==> src/rtl/sniffer_pkg.sv <==
// Shared TMDS sniffer definitions: control-token constants, alignment FSM
// states and the control-token matcher used by the aligner and the decoder.
package sniffer_pkg;

   localparam logic [9:0] CTRL_TOKEN_0 = 10'b1101010100;
   localparam logic [9:0] CTRL_TOKEN_1 = 10'b0010101011;
   localparam logic [9:0] CTRL_TOKEN_2 = 10'b0101010100;
   localparam logic [9:0] CTRL_TOKEN_3 = 10'b1010101011;

   typedef enum logic [2:0] {
      IDLE,
      SEARCH,
      SLIP,
      SETTLE,
      LOCKED
   } align_state_e;

   function automatic logic is_ctrl_token(input logic [9:0] w);
      return (w == CTRL_TOKEN_0) || (w == CTRL_TOKEN_1) ||
             (w == CTRL_TOKEN_2) || (w == CTRL_TOKEN_3);
   endfunction

endpackage

==> src/rtl/tmds_token_detect.sv <==
// Control-token run detector: saturating run counter and a strobe on the word
// that completes a run of CTRL_RUN consecutive tokens.
module tmds_token_detect #(
   parameter int unsigned CTRL_RUN = 8
) (
   input  logic       clk,
   input  logic       rst,
   input  logic       clr_i,
   input  logic       valid_i,
   input  logic [9:0] word_i,
   output logic       run_done_o
);
   import sniffer_pkg::*;

   localparam int unsigned RW = $clog2(CTRL_RUN) + 1;

   logic [RW-1:0] run_cnt_q, run_cnt_d;
   logic          is_ctrl;

   assign is_ctrl = is_ctrl_token(word_i);

   // Strobe is independent of clr_i so the FSM can gate it without a loop.
   assign run_done_o = valid_i && is_ctrl && (run_cnt_q == RW'(CTRL_RUN - 1));

   always_comb begin
      run_cnt_d = run_cnt_q;
      if (clr_i) begin
         run_cnt_d = '0;
      end else if (valid_i) begin
         if (!is_ctrl)
            run_cnt_d = '0;
         else if (run_cnt_q != RW'(CTRL_RUN))
            run_cnt_d = run_cnt_q + 1'b1;
      end
   end

   always_ff @(posedge clk) begin
      if (rst) run_cnt_q <= '0;
      else     run_cnt_q <= run_cnt_d;
   end

endmodule

==> src/rtl/tmds_align_ctrl.sv <==
// TMDS channel word-alignment controller: hunts for control-token runs,
// issues bitslips until enough runs are seen, then forwards aligned words.
module tmds_align_ctrl #(
   parameter int unsigned SEARCH_WORDS = 4096,
   parameter int unsigned CTRL_RUN     = 8,
   parameter int unsigned LOCK_RUNS    = 4,
   parameter int unsigned SLIP_SETTLE  = 16,
   parameter int unsigned LOSS_WORDS   = 65536
) (
   input  logic       clk,
   input  logic       rst,
   input  logic       enable,
   input  logic       data_valid,
   input  logic [9:0] data_raw,
   output logic       bitslip,
   output logic       aligned,
   output logic [3:0] slip_count,
   output logic       data_ready,
   output logic [9:0] data_out
);
   import sniffer_pkg::*;

   localparam int unsigned WIN_MAX = (SEARCH_WORDS > LOSS_WORDS) ? SEARCH_WORDS : LOSS_WORDS;
   localparam int unsigned WW      = $clog2(WIN_MAX) + 1;
   localparam int unsigned RSW     = $clog2(LOCK_RUNS) + 1;
   localparam int unsigned STW     = $clog2(SLIP_SETTLE) + 1;

   align_state_e   state_q, state_d;
   logic [WW-1:0]  win_cnt_q, win_cnt_d;
   logic [RSW-1:0] runs_seen_q, runs_seen_d;
   logic [STW-1:0] settle_cnt_q, settle_cnt_d;
   logic [3:0]     slip_cnt_q, slip_cnt_d;
   logic           bitslip_q, aligned_q, data_ready_q;
   logic [9:0]     data_out_q;
   logic           run_done, det_clr, fwd;

   tmds_token_detect #(.CTRL_RUN(CTRL_RUN)) u_detect (
      .clk        (clk),
      .rst        (rst),
      .clr_i      (det_clr),
      .valid_i    (data_valid),
      .word_i     (data_raw),
      .run_done_o (run_done)
   );

   always_comb begin
      state_d      = state_q;
      win_cnt_d    = win_cnt_q;
      runs_seen_d  = runs_seen_q;
      settle_cnt_d = settle_cnt_q;
      slip_cnt_d   = slip_cnt_q;
      det_clr      = 1'b0;
      case (state_q)
         IDLE: begin
            win_cnt_d    = '0;
            runs_seen_d  = '0;
            settle_cnt_d = '0;
            det_clr      = 1'b1;
            state_d      = SEARCH;
         end
         SEARCH: begin
            if (data_valid) begin
               if (run_done) begin
                  win_cnt_d   = '0;
                  runs_seen_d = runs_seen_q + 1'b1;
                  if (runs_seen_q == RSW'(LOCK_RUNS - 1))
                     state_d = LOCKED;
               end else if (win_cnt_q == WW'(SEARCH_WORDS - 1)) begin
                  state_d = SLIP;
               end else begin
                  win_cnt_d = win_cnt_q + 1'b1;
               end
            end
         end
         SLIP: begin
            slip_cnt_d   = (slip_cnt_q == 4'd9) ? 4'd0 : slip_cnt_q + 4'd1;
            settle_cnt_d = '0;
            det_clr      = 1'b1;
            state_d      = SETTLE;
         end
         SETTLE: begin
            det_clr = 1'b1;
            if (settle_cnt_q == STW'(SLIP_SETTLE - 1)) begin
               settle_cnt_d = '0;
               win_cnt_d    = '0;
               runs_seen_d  = '0;
               state_d      = SEARCH;
            end else begin
               settle_cnt_d = settle_cnt_q + 1'b1;
            end
         end
         LOCKED: begin
            if (data_valid) begin
               if (run_done) begin
                  win_cnt_d = '0;
               end else if (win_cnt_q == WW'(LOSS_WORDS - 1)) begin
                  win_cnt_d   = '0;
                  runs_seen_d = '0;
                  det_clr     = 1'b1;
                  state_d     = SEARCH;
               end else begin
                  win_cnt_d = win_cnt_q + 1'b1;
               end
            end
         end
         default: state_d = IDLE;
      endcase
      // Disable overrides every transition; only slip_count survives.
      if (!enable) begin
         state_d      = IDLE;
         win_cnt_d    = '0;
         runs_seen_d  = '0;
         settle_cnt_d = '0;
         slip_cnt_d   = slip_cnt_q;
         det_clr      = 1'b1;
      end
   end

   assign fwd = enable && (state_q == LOCKED) && data_valid;

   always_ff @(posedge clk) begin
      if (rst) begin
         state_q      <= IDLE;
         win_cnt_q    <= '0;
         runs_seen_q  <= '0;
         settle_cnt_q <= '0;
         slip_cnt_q   <= '0;
         bitslip_q    <= 1'b0;
         aligned_q    <= 1'b0;
         data_ready_q <= 1'b0;
         data_out_q   <= '0;
      end else begin
         state_q      <= state_d;
         win_cnt_q    <= win_cnt_d;
         runs_seen_q  <= runs_seen_d;
         settle_cnt_q <= settle_cnt_d;
         slip_cnt_q   <= slip_cnt_d;
         bitslip_q    <= (state_d == SLIP);
         aligned_q    <= (state_d == LOCKED);
         data_ready_q <= fwd;
         data_out_q   <= fwd ? data_raw : '0;
      end
   end

   assign bitslip    = bitslip_q;
   assign aligned    = aligned_q;
   assign slip_count = slip_cnt_q;
   assign data_ready = data_ready_q;
   assign data_out   = data_out_q;

endmodule

==> config.mk <==
export PLATFORM = asap7
export DESIGN_NAME = tmds_align_ctrl
export DESIGN_NICKNAME = d
export VERILOG_FILES = /design/src/rtl/sniffer_pkg.sv /design/src/rtl/tmds_token_detect.sv /design/src/rtl/tmds_align_ctrl.sv
export SDC_FILE = /design/constraint.sdc
export NUM_CORES = 1
export LEC_CHECK = 0
export BUFFER_PORTS_ARGS = -buffer_cell BUFx4_ASAP7_75t_R
export CAP_MARGIN = 10
export CORE_AREA = 1 1 9.8 9.1
export CORNER = TC
export CTS_BUF_LIST = BUFx8_ASAP7_75t_R BUFx16f_ASAP7_75t_R
export CTS_CLUSTER_SIZE = 16
export DETAILED_ROUTE_END_ITERATION = 10
export DIE_AREA = 0 0 10.8 10.1
export PLACE_DENSITY = 0.76
export SYNTH_ARGS = -nofsm -noshare
export SYNTH_HDL_FRONTEND = slang
export SYNTH_SLANG_ARGS = --single-unit
==> constraint.sdc <==
# times in ps, capacitances in fF
create_clock -name clk -period 610 [get_ports clk]
set_input_delay 91.5 -clock clk [delete_from_list [all_inputs] [get_ports clk]]
set_output_delay 91.5 -clock clk [all_outputs]
set_load 2 [all_outputs]
==> results.json, run 1 <==
{
  "outcome": "finished clean",
  "die_area_um2": 109.1,
  "synth_cell_types": 28,
  "worstSetupStartpointType": "flip-flop",
  "globalRouteTotalUtil": 0.07114,
  "worst_ep_required_time_ps": 647,
  "seq_area_frac_synth": 0.3781,
  "initial_core_util": 0.5404,
  "r2r-start": "win_cnt_q[0]",
  "syn2layout_area_growth_pct": 13.82,
  "syn_area_per_cell_um2": 0.1160,
  "ioPinCount": 31,
  "layout-drive-gt1-share": 0.3014,
  "clk_pin_slew_ps": 21,
  "timing.slew.headroom": 0.5641,
  "crit_path_top_delay_cell": "DFFHQNx1",
  "most_used_cell_cp": "OR4x2",
  "grt_pass1_vias": 2539,
  "cts-hold-fix-buffers": 0,
  "final.period_utilization": 0.6362,
  "clock_skew_ps": 4.037,
  "global_route_wire_length_before_repair_um": 1026,
  "cts_repair_resize_count": 0,
  "root_buffer": "BUFx8",
  "gate_count_post_synth": 319,
  "dpl.hpwl_um": 437.8,
  "tritoncts_num_sinks": 48,
  "path_cells": "OR4x2, OR4x2, OR2x2, OR4x1, OAI21x1, AO21x1, AO32x1",
  "setup_viol": 0,
  "maximum_number_of_pins_on_one_net_before_global_route_repair": 44,
  "ys.flop_type": "DFFHQNx1",
  "worst_reg2reg_setup_slack_ps": 222,
  "max_stage_delay_ps": 68,
  "mappedNetlistNets": 333,
  "die_w_um": 10.80,
  "cap_violations": 0,
  "postSynthRegisterBits": 48,
  "synthesis.yosys.warnings": 1,
  "crit_path_end": "win_cnt_q[16]",
  "tritoncts_clock_tree": "built",
  "placementRows": 29,
  "max-clock-path-buffers": 2,
  "io_buffers": 30,
  "worst-path-max-fanout": 17,
  "hold_path_class": "in2reg",
  "tns_ps": 0,
  "ant_nets": 0,
  "num_antenna_cells": 0,
  "avgRoutedWirePerCell_um": 1.504,
  "grt.overflow.total": 0,
  "place_congestion": 0.5347,
  "hold_viol_final": 0,
  "critical_path.top_delay_family": "simple AND/OR/NAND/NOR gates",
  "design.final.nets": 358,
  "worst-endpoint-arrival_ps": 425,
  "first_pass_iters": 4,
  "setup.worst_path.class": "reg2reg",
  "mappedNetlistArea_um2": 37.02,
  "timing.critical_path.buf_inv": 0,
  "reported_leakage_power_uw": 0.04098,
  "min_period_ps": 388.1,
  "htree_num_levels": 2,
  "clk-insertion-delay-late_ps": 51,
  "total_power_after_layout_uw": 180.4,
  "grt_setup_unrepaired": "false",
  "critical_path.reg2reg.endpoint": "win_cnt_q[16]",
  "die-height_um": 10.10,
  "setup.worst_path.start": "win_cnt_q[0]",
  "ys_async_sr_fraction": 0,
  "detail_route.drc_violations": 0,
  "placeableCoreArea_um2": 68.50,
  "cp.depth": 7,
  "worst_pin_slew_ps": 139.5,
  "routed-via-count": 2759,
  "drt-vias-per-instance": 6.846,
  "wl_um": 606,
  "peakVddDrop_mv": 1.425,
  "cts_setup_buffers": 0,
  "timing.final.max_slew_violations": 0,
  "drtIter0Drc": 96,
  "endpoint_kind": "flip-flop",
  "maxClockFrequency_mhz": 2577,
  "power_per_cell_area_mw_per_mm2": 4282,
  "numCtsBuffers": 5,
  "worst-r2r-cell-count": 7
}
-- cell usage in the layout (no fill, tap or decap) --
cell type / count
MAJx2: 1
AND2x2: 21
INVx6: 1
INVx3: 1
OAI21x1: 3
AO32x1: 9
XNOR2x2: 2
AND5x1: 6
BUFx4: 30
AND3x1: 28
OA211x2: 5
OR4x2: 3
BUFx16f: 1
OR4x1: 6
AND4x2: 1
AO32x2: 8
AO221x1: 1
AO21x1: 30
OR3x1: 14
OA21x2: 10
AO22x1: 2
NOR2x1: 12
AOI21x1: 3
AND4x1: 11
OR2x4: 1
NOR3x1: 1
BUFx8: 5
INVx1: 62
DFFHQNx1: 48
OR2x2: 14
NAND2x1: 5
-- worst min-delay path by stage --
stage             startpoint            end  slack (ps)  cells after the start
4_1_cts          data_raw[9]    data_out[9]          68                      2
2_1_floorplan   win_cnt_q[3]   win_cnt_q[3]          69                      2
5_1_grt          data_raw[9]    data_out[9]          65                      2
6_report         data_raw[9]    data_out[9]          67                      2
3_3_place_gp    win_cnt_q[3]   win_cnt_q[3]          71                      2
3_5_place_dp   win_cnt_q[15]  win_cnt_q[15]          73                      2
-- routing by layer --
layer	up-vias	part of all wire	wire [um]	global-route usage
M1	1150	-	-	-
M5	0	0.036	22	0.02478
M2	1438	0.43	262	0.1760
M6	0	0	0	0
M7	-	0	0	0
M4	30	0.079	48	0.02021
M3	141	0.45	272	0.1280
-- power by group --
| group | internal [uW] | leakage [uW] | switching, uW | total (uW) |
|---|---|---|---|---|
| combinational | 5.68 | 0.0285 | 6.63 | 12.3 |
| clock | 41.0 | 0.00194 | 33.8 | 74.8 |
| sequential | 93.0 | 0.0105 | 0.259 | 93.3 |
-- cell usage after synthesis (6+ instances only) --
| cell type | number | area share |
|---|---|---|
| INVx1 | 62 | 0.073 |
| DFFHQNx1 | 48 | 0.38 |
| AO21x1 | 30 | 0.071 |
| AND3x1 | 28 | 0.066 |
| AND2x2 | 21 | 0.050 |
| OR2x2 | 14 | 0.033 |
| OR3x1 | 14 | 0.033 |
| NOR2x1 | 12 | 0.028 |
| AND4x1 | 11 | 0.030 |
| BUFx2 | 10 | 0.020 |
| OA21x2 | 10 | 0.028 |
| AO32x1 | 9 | 0.028 |
| AO32x2 | 8 | 0.028 |
| AND5x1 | 6 | 0.019 |
| OR4x1 | 6 | 0.017 |
-- layout make-up --
class | instances | area, um^2
flip-flops and latches | 48 | 14.00
repair buffers | 30 | 3.062
well taps | 58 | 1.691
clock buffers | 6 | 1.196
fillers | 371 | 26.36
inverters | 62 | 2.712
multi-input cells | 197 | 19.29
clock inverters | 2 | 0.1895
-- flip-flops by register name (all words and copies together) (netlist names) --
register,cells
win_cnt_q,17
data_out,10
settle_cnt_q,5
slip_count,4
u_detect.run_cnt_q,4
runs_seen_q,3
state_q,3
bitslip,1
data_ready,1
-- kinds of logic (layout without fill, tap and decap cells) --
family	count (synthesis)	count (layout)	synth area share
and+or+nand+nor	123	123	0.3080
adders and majority gates	1	1	0.003545
DFF	48	48	0.3781
xor gates and xnor gates	2	2	0.008665
buffers and inverters	74	100	0.1008
AOI/OAI and AO/OA	71	71	0.2009
-- stage by stage --
step / instance area (um^2) / hold WS [ps] / utilization / setup WS (ps) / std cells
floorplan: 37.02 / 69.07 / - / 248.5 / 319
global placement: 40.75 / 71.19 / 0.5949 / 225.4 / 395
detailed placement: 40.75 / 73.37 / 0.5949 / 222.2 / 395
CTS: 42.14 / 68.24 / 0.6152 / 226.3 / 403
global route: 42.14 / 65.43 / 0.6152 / 211.3 / 403
finish: 42.14 / 66.88 / 0.6152 / 221.9 / 403
(Power assumes the default switching activity.)
==> run 2: changes to the inputs <==
==> constraint.sdc (replaced) <==
# times in ps, capacitances in fF
create_clock -name clk -period 410 [get_ports clk]
set_input_delay 61.5 -clock clk [delete_from_list [all_inputs] [get_ports clk]]
set_output_delay 61.5 -clock clk [all_outputs]
set_load 2 [all_outputs]
==> run 2 against run 1 <==
Net effect:
- clock-buffer cell count up 1
- critical path type unchanged
- largest cell class unchanged
- combinational power up 52%
- non-clock buffer count up 2
- global-route usage about the same
- largest power group unchanged
==> results.json, run 2 (synthesis gave the netlist of run 1 again) <==
{
  "flip_flop_count_of_the_largest_register_all_copies_and_words_added": 17,
  "avgRoutedWirePerCell_um": 1.543,
  "max-clock-path-buffers": 2,
  "hold_path_depth": 2,
  "die_w_um": 10.80,
  "die-height_um": 10.10,
  "mostFrequentLayoutCells": "INVx1 (62), DFFHQNx1 (48), AO21x1 (30), BUFx4 (30), AND3x1 (28)",
  "groute.layer.m3.usage": 0.1291,
  "setup.worst_path.class": "reg2reg",
  "num_antenna_cells": 0,
  "busiest_layer": "M2",
  "numPlacedInstances": 397,
  "timing.slew.headroom": 0.6067,
  "use_m4": 0.01906,
  "clk_pin_slew_ps": 19,
  "root_buffer": "BUFx8",
  "final.period_utilization": 0.8969,
  "power_per_cell_area_mw_per_mm2": 6671,
  "grt_pass1_vias": 2464,
  "numCtsBuffers": 5,
  "hold_viol_final": 0,
  "syn2layout_area_growth_pct": 14.93,
  "die_area_um2": 109.1,
  "first_pass_iters": 4,
  "globalRouteTotalUtil": 0.07120,
  "wl_um": 625,
  "grt_use_m2": 0.1750,
  "regMostFlops": "win_cnt_q",
  "place_congestion": 0.5284,
  "tritoncts_clock_tree": "built",
  "timing.final.max_slew_violations": 0,
  "cts_setup_buffers": 0,
  "grt_setup_unrepaired": "false",
  "reported_leakage_power_uw": 0.04168,
  "worstSetupStartpointType": "flip-flop",
  "initial_core_util": 0.5404,
  "most_common_library_cell_in_the_layout_ignoring_fill_and_taps": "INVx1",
  "worst_pin_slew_ps": 125.9,
  "routed-via-count": 2753,
  "layout-drive-gt1-share": 0.3055,
  "tritoncts_num_sinks": 48,
  "setup_viol": 0,
  "drt-vias-per-instance": 6.798,
  "global_route_wire_length_before_repair_um": 1029,
  "final_cell_count_no_fill": 405,
  "dpl.hpwl_um": 452.5,
  "maxClockFrequency_mhz": 2720,
  "design.final.nets": 360,
  "nFillCells": 352,
  "outcome": "finished clean",
  "clk-insertion-delay-late_ps": 49,
  "hold_path_class": "in2reg",
  "cts_repair_resize_count": 0,
  "endpoint_kind": "flip-flop",
  "drtIter0Drc": 54,
  "ioPinCount": 31,
  "min_period_ps": 367.7,
  "placementRows": 29,
  "worst-path-max-fanout": 17,
  "io_buffers": 30,
  "multiInputGateArea_um2": 19.29,
  "htree_num_levels": 2,
  "worst_ep_required_time_ps": 448,
  "worst-endpoint-arrival_ps": 405,
  "cap_violations": 0,
  "grt.overflow.total": 0,
  "maximum_number_of_pins_on_one_net_before_global_route_repair": 39,
  "ant_nets": 0,
  "sequential_cell_area_um2": 14.00,
  "cts-hold-fix-buffers": 0,
  "placeableCoreArea_um2": 68.50,
  "worst-r2r-cell-count": 8,
  "detail_route.drc_violations": 0,
  "clock_skew_ps": 3.472,
  "peakVddDrop_mv": 2.268,
  "tns_ps": 0
}
## run 2: final cells by class
class | count | area share
repair buffers | 32 | 0.07608
clock inverters | 1 | 0.002399
clock buffers | 7 | 0.03564
multi-input cells | 197 | 0.4534
flip-flops and latches | 48 | 0.3290
inverters | 62 | 0.06374
well taps | 58 | 0.03975
## run 2: metal layers
layer  up-vias  wire [um]  part of all wire
M1        1154          -                 -
M2        1441        266              0.43
M3         132        285              0.46
M4          26         49             0.078
M5           0         24             0.038
M6           0          0                 0
M7           -          0                 0
## run 2: final timing paths
kind                 from             to  slack (ps)
max          win_cnt_q[0]  win_cnt_q[15]          42
min           data_raw[9]    data_out[9]          39
max reg2reg  win_cnt_q[0]  win_cnt_q[15]          42
min reg2reg  win_cnt_q[3]   win_cnt_q[3]          72
## run 2: critical path, stage by stage, from the launching register on
cell and delay [ps]:
DFFHQNx1 68, OR4x2 62, OR4x2 52, OR2x2 27, OR4x1 42, OAI21x1 14, BUFx3 34, AO21x1 26
AND3x1 26
## run 2: metrics by stage
stage	area [um^2]	setup WS [ps]	util	power, uW	hold slack, ps
after floorplan	37.02	48.51	-	158.3	68.52
after global placement	40.93	47.33	0.5975	162.8	71.26
after detailed placement	40.93	42.17	0.5975	162.9	72.67
after CTS	42.54	45.22	0.6211	285.2	38.29
after global routing	42.54	30.16	0.6211	289.2	37.69
final	42.54	42.29	0.6211	283.8	38.81
## run 2: where the power goes
part	total [uW]	leakage, uW	switching (uW)	internal (uW)
sequential	139	0.0105	0.382	138
combinational	18.7	0.0288	10.0	8.70
clock	126	0.00234	50.1	76.2
total	284	0.0417	60.5	223
==> run 3: changes to the inputs <==
--- a/config.mk
+++ b/config.mk
@@ -7,13 +7,15 @@
 export LEC_CHECK = 0
 export BUFFER_PORTS_ARGS = -buffer_cell BUFx4_ASAP7_75t_R
 export CAP_MARGIN = 10
-export CORE_AREA = 1 1 9.8 9.1
+export CORE_AREA = 1 1 9.8 9.2
 export CORNER = TC
 export CTS_BUF_LIST = BUFx8_ASAP7_75t_R BUFx16f_ASAP7_75t_R
 export CTS_CLUSTER_SIZE = 16
 export DETAILED_ROUTE_END_ITERATION = 10
-export DIE_AREA = 0 0 10.8 10.1
-export PLACE_DENSITY = 0.76
+export DIE_AREA = 0 0 10.8 10.2
+export PLACE_DENSITY = 0.75
 export SYNTH_ARGS = -nofsm -noshare
 export SYNTH_HDL_FRONTEND = slang
+export SYNTH_HIERARCHICAL = 1
+export SYNTH_MINIMUM_KEEP_SIZE = 0
 export SYNTH_SLANG_ARGS = --single-unit
==> run 3 against run 2 <==
Net effect:
- register-to-register slack better by 9 ps
- global-route usage is 0.14 points higher
- final area is 0.79% lower
- flip-flop and latch count stayed put
- synthesized cell count is 5.6% lower
- worst setup slack better by 8.6 ps
- combinational power is 9% lower
- final cell count is 4.2% lower
- sequential power hardly changed
- non-clock buffer count is 2 higher
- largest power group unchanged
==> results.json, run 3 <==
{
  "num_antenna_cells": 0,
  "peakVddDrop_mv": 2.158,
  "cp.depth": 6,
  "layout-drive-gt1-share": 0.3049,
  "regMostFlops": "win_cnt_q",
  "crit_path_top_delay_cell": "OR5x1",
  "hold_slack_ps": 39.97,
  "tritoncts_clock_tree": "built",
  "hold_path_depth": 2,
  "gate_count_post_synth": 301,
  "tritoncts_num_sinks": 48,
  "clk-insertion-delay-late_ps": 49,
  "worst-endpoint-arrival_ps": 405,
  "nFillCells": 379,
  "grt_pass1_vias": 2451,
  "maxClockFrequency_mhz": 2784,
  "outcome": "finished clean",
  "detail_route.drc_violations": 0,
  "timing.slew.headroom": 0.6680,
  "hold_viol_final": 0,
  "clk_pin_slew_ps": 17,
  "ant_nets": 0,
  "global_route_wire_length_before_repair_um": 1047,
  "max-clock-path-buffers": 2,
  "final.period_utilization": 0.8759,
  "layout.cell_area.non_filler_um2": 42.21,
  "ys_async_sr_fraction": 0,
  "synth_cell_types": 32,
  "mappedNetlistNets": 315,
  "dpl-instance-area_um2": 41.16,
  "flip_flop_count_of_the_largest_register_all_copies_and_words_added": 17,
  "netlist.area_leader.share": 0.3759,
  "worst_pin_slew_ps": 106.2,
  "drt-vias-per-instance": 6.809,
  "most_used_cell_cp": "AO32x1",
  "wl_um": 623,
  "drtIter0Drc": 86,
  "min_period_ps": 359.1,
  "globalRouteTotalUtil": 0.07262,
  "path_cells": "OR4x1, OR5x1, AO32x1, BUFx6f, AO32x1, AO21x2",
  "die_area_um2": 110.2,
  "root_buffer": "BUFx8",
  "endpoint_kind": "flip-flop",
  "initial_core_util": 0.5255,
  "grt.overflow.total": 0,
  "timing.critical_path.buf_inv": 1,
  "maximum_number_of_pins_on_one_net_before_global_route_repair": 23,
  "place_congestion": 0.5595,
  "avgRoutedWirePerCell_um": 1.606,
  "die-height_um": 10.20,
  "postSynthRegisterBits": 48,
  "ys_top_cells_by_count": "DFFHQNx1 (48), INVx1 (46), AND3x1 (24)",
  "setup.worst_path.class": "reg2reg",
  "multiInputGateArea_um2": 19.93,
  "routed-via-count": 2642,
  "worst_ep_required_time_ps": 456,
  "synthesis.yosys.warnings": 33,
  "io_buffers": 30,
  "mappedNetlistArea_um2": 37.24,
  "sequential_cell_area_um2": 14.00,
  "final_core_util": 0.5957,
  "htree_num_levels": 2,
  "die_w_um": 10.80,
  "synth_area_leader_cell": "DFFHQNx1",
  "synth_most_common_cell": "DFFHQNx1",
  "most_common_library_cell_in_the_layout_ignoring_fill_and_taps": "DFFHQNx1",
  "mostFrequentLayoutCells": "DFFHQNx1 (48), INVx1 (47), BUFx4 (30), AND3x1 (24), AND2x2 (23)",
  "design.final.nets": 341,
  "ioPinCount": 31,
  "clock_skew_ps": 3.370,
  "tns_ps": 0,
  "ys.flop_type": "DFFHQNx1",
  "timing.final.max_slew_violations": 0,
  "cts_setup_buffers": 0,
  "worst-path-max-fanout": 22,
  "cts-hold-fix-buffers": 0,
  "syn2layout_area_growth_pct": 13.35,
  "syn_area_per_cell_um2": 0.1237,
  "dpl.hpwl_um": 463.1,
  "worst-r2r-cell-count": 6,
  "cap_violations": 0,
  "power_per_cell_area_mw_per_mm2": 5828,
  "synthTopCellsByArea": "DFFHQNx1 (38%), AND3x1 (5.6%), AND2x2 (5.4%)",
  "max_stage_delay_ps": 86,
  "critical_path.top_delay_family": "simple AND/OR/NAND/NOR gates",
  "numCtsBuffers": 5,
  "placeableCoreArea_um2": 70.86,
  "cts_repair_resize_count": 0,
  "first_pass_iters": 3,
  "setup_viol": 0,
  "placementRows": 30,
  "reported_leakage_power_uw": 0.04068,
  "hold_path_class": "in2reg",
  "grt_setup_unrepaired": "false",
  "seq_area_frac_synth": 0.3759,
  "worstSetupStartpointType": "flip-flop"
}
## run 3: cells by family after synthesis
logic type                 share of synthesized area
DFF                                           0.3759
buffers and inverters                        0.08888
xor gates and xnor gates                    0.008614
and+or+nand+nor                               0.3027
adders and majority gates                   0.003524
AOI/OAI and AO/OA                             0.2204
## run 3: area by class of cell
cell class | count | share of cell area
Multi-Input combinational cell | 192 | 0.4722
Sequential cell | 48 | 0.3316
Timing Repair Buffer | 34 | 0.08221
Inverter | 46 | 0.04767
Tap cell | 60 | 0.04145
Clock buffer | 5 | 0.02073
Clock inverter | 3 | 0.004145
## run 3: through the flow
| stage | std cells | total power, uW | setup slack [ps] |
|---|---|---|---|
| global placement | 380 | 161.7 | 23.23 |
| detailed placement | 380 | 161.7 | 17.93 |
| global route | 388 | 251.2 | 41.64 |
| finish | 388 | 246.0 | 50.86 |
| floorplan | 301 | 156.6 | 49.57 |
| CTS | 388 | 246.8 | 51.98 |
## run 3: power breakdown
group | internal, uW | switching, uW | leakage [uW]
clock network | 43.8 | 45.5 | 0.00135
registers | 139 | 0.700 | 0.0105
logic | 7.97 | 9.13 | 0.0288
total | 191 | 55.3 | 0.0407
## run 3: metal layers
layer  wire [um]  global-route usage
M2           261              0.1669
M3           298              0.1425
M4            43             0.02147
M5            19             0.02282
M6             0                   0
M7             0                   0
## run 3: final timing paths
kind | start | endpoint | slack (ps)
max | settle_cnt_q[0] | win_cnt_q[14] | 51
min | data_raw[9] | data_out[9] | 40
max reg2reg | settle_cnt_q[0] | win_cnt_q[14] | 51
min reg2reg | settle_cnt_q[4] | settle_cnt_q[4] | 55
## run 3: worst register-to-register path, delay by kind of cell (launching register included)
| kind | cells | stage delay [ps] |
|---|---|---|
| buf+inv | 1 | 29 |
| simple gates | 2 | 138 |
| compound gates | 3 | 118 |
| flops | 1 | 71 |
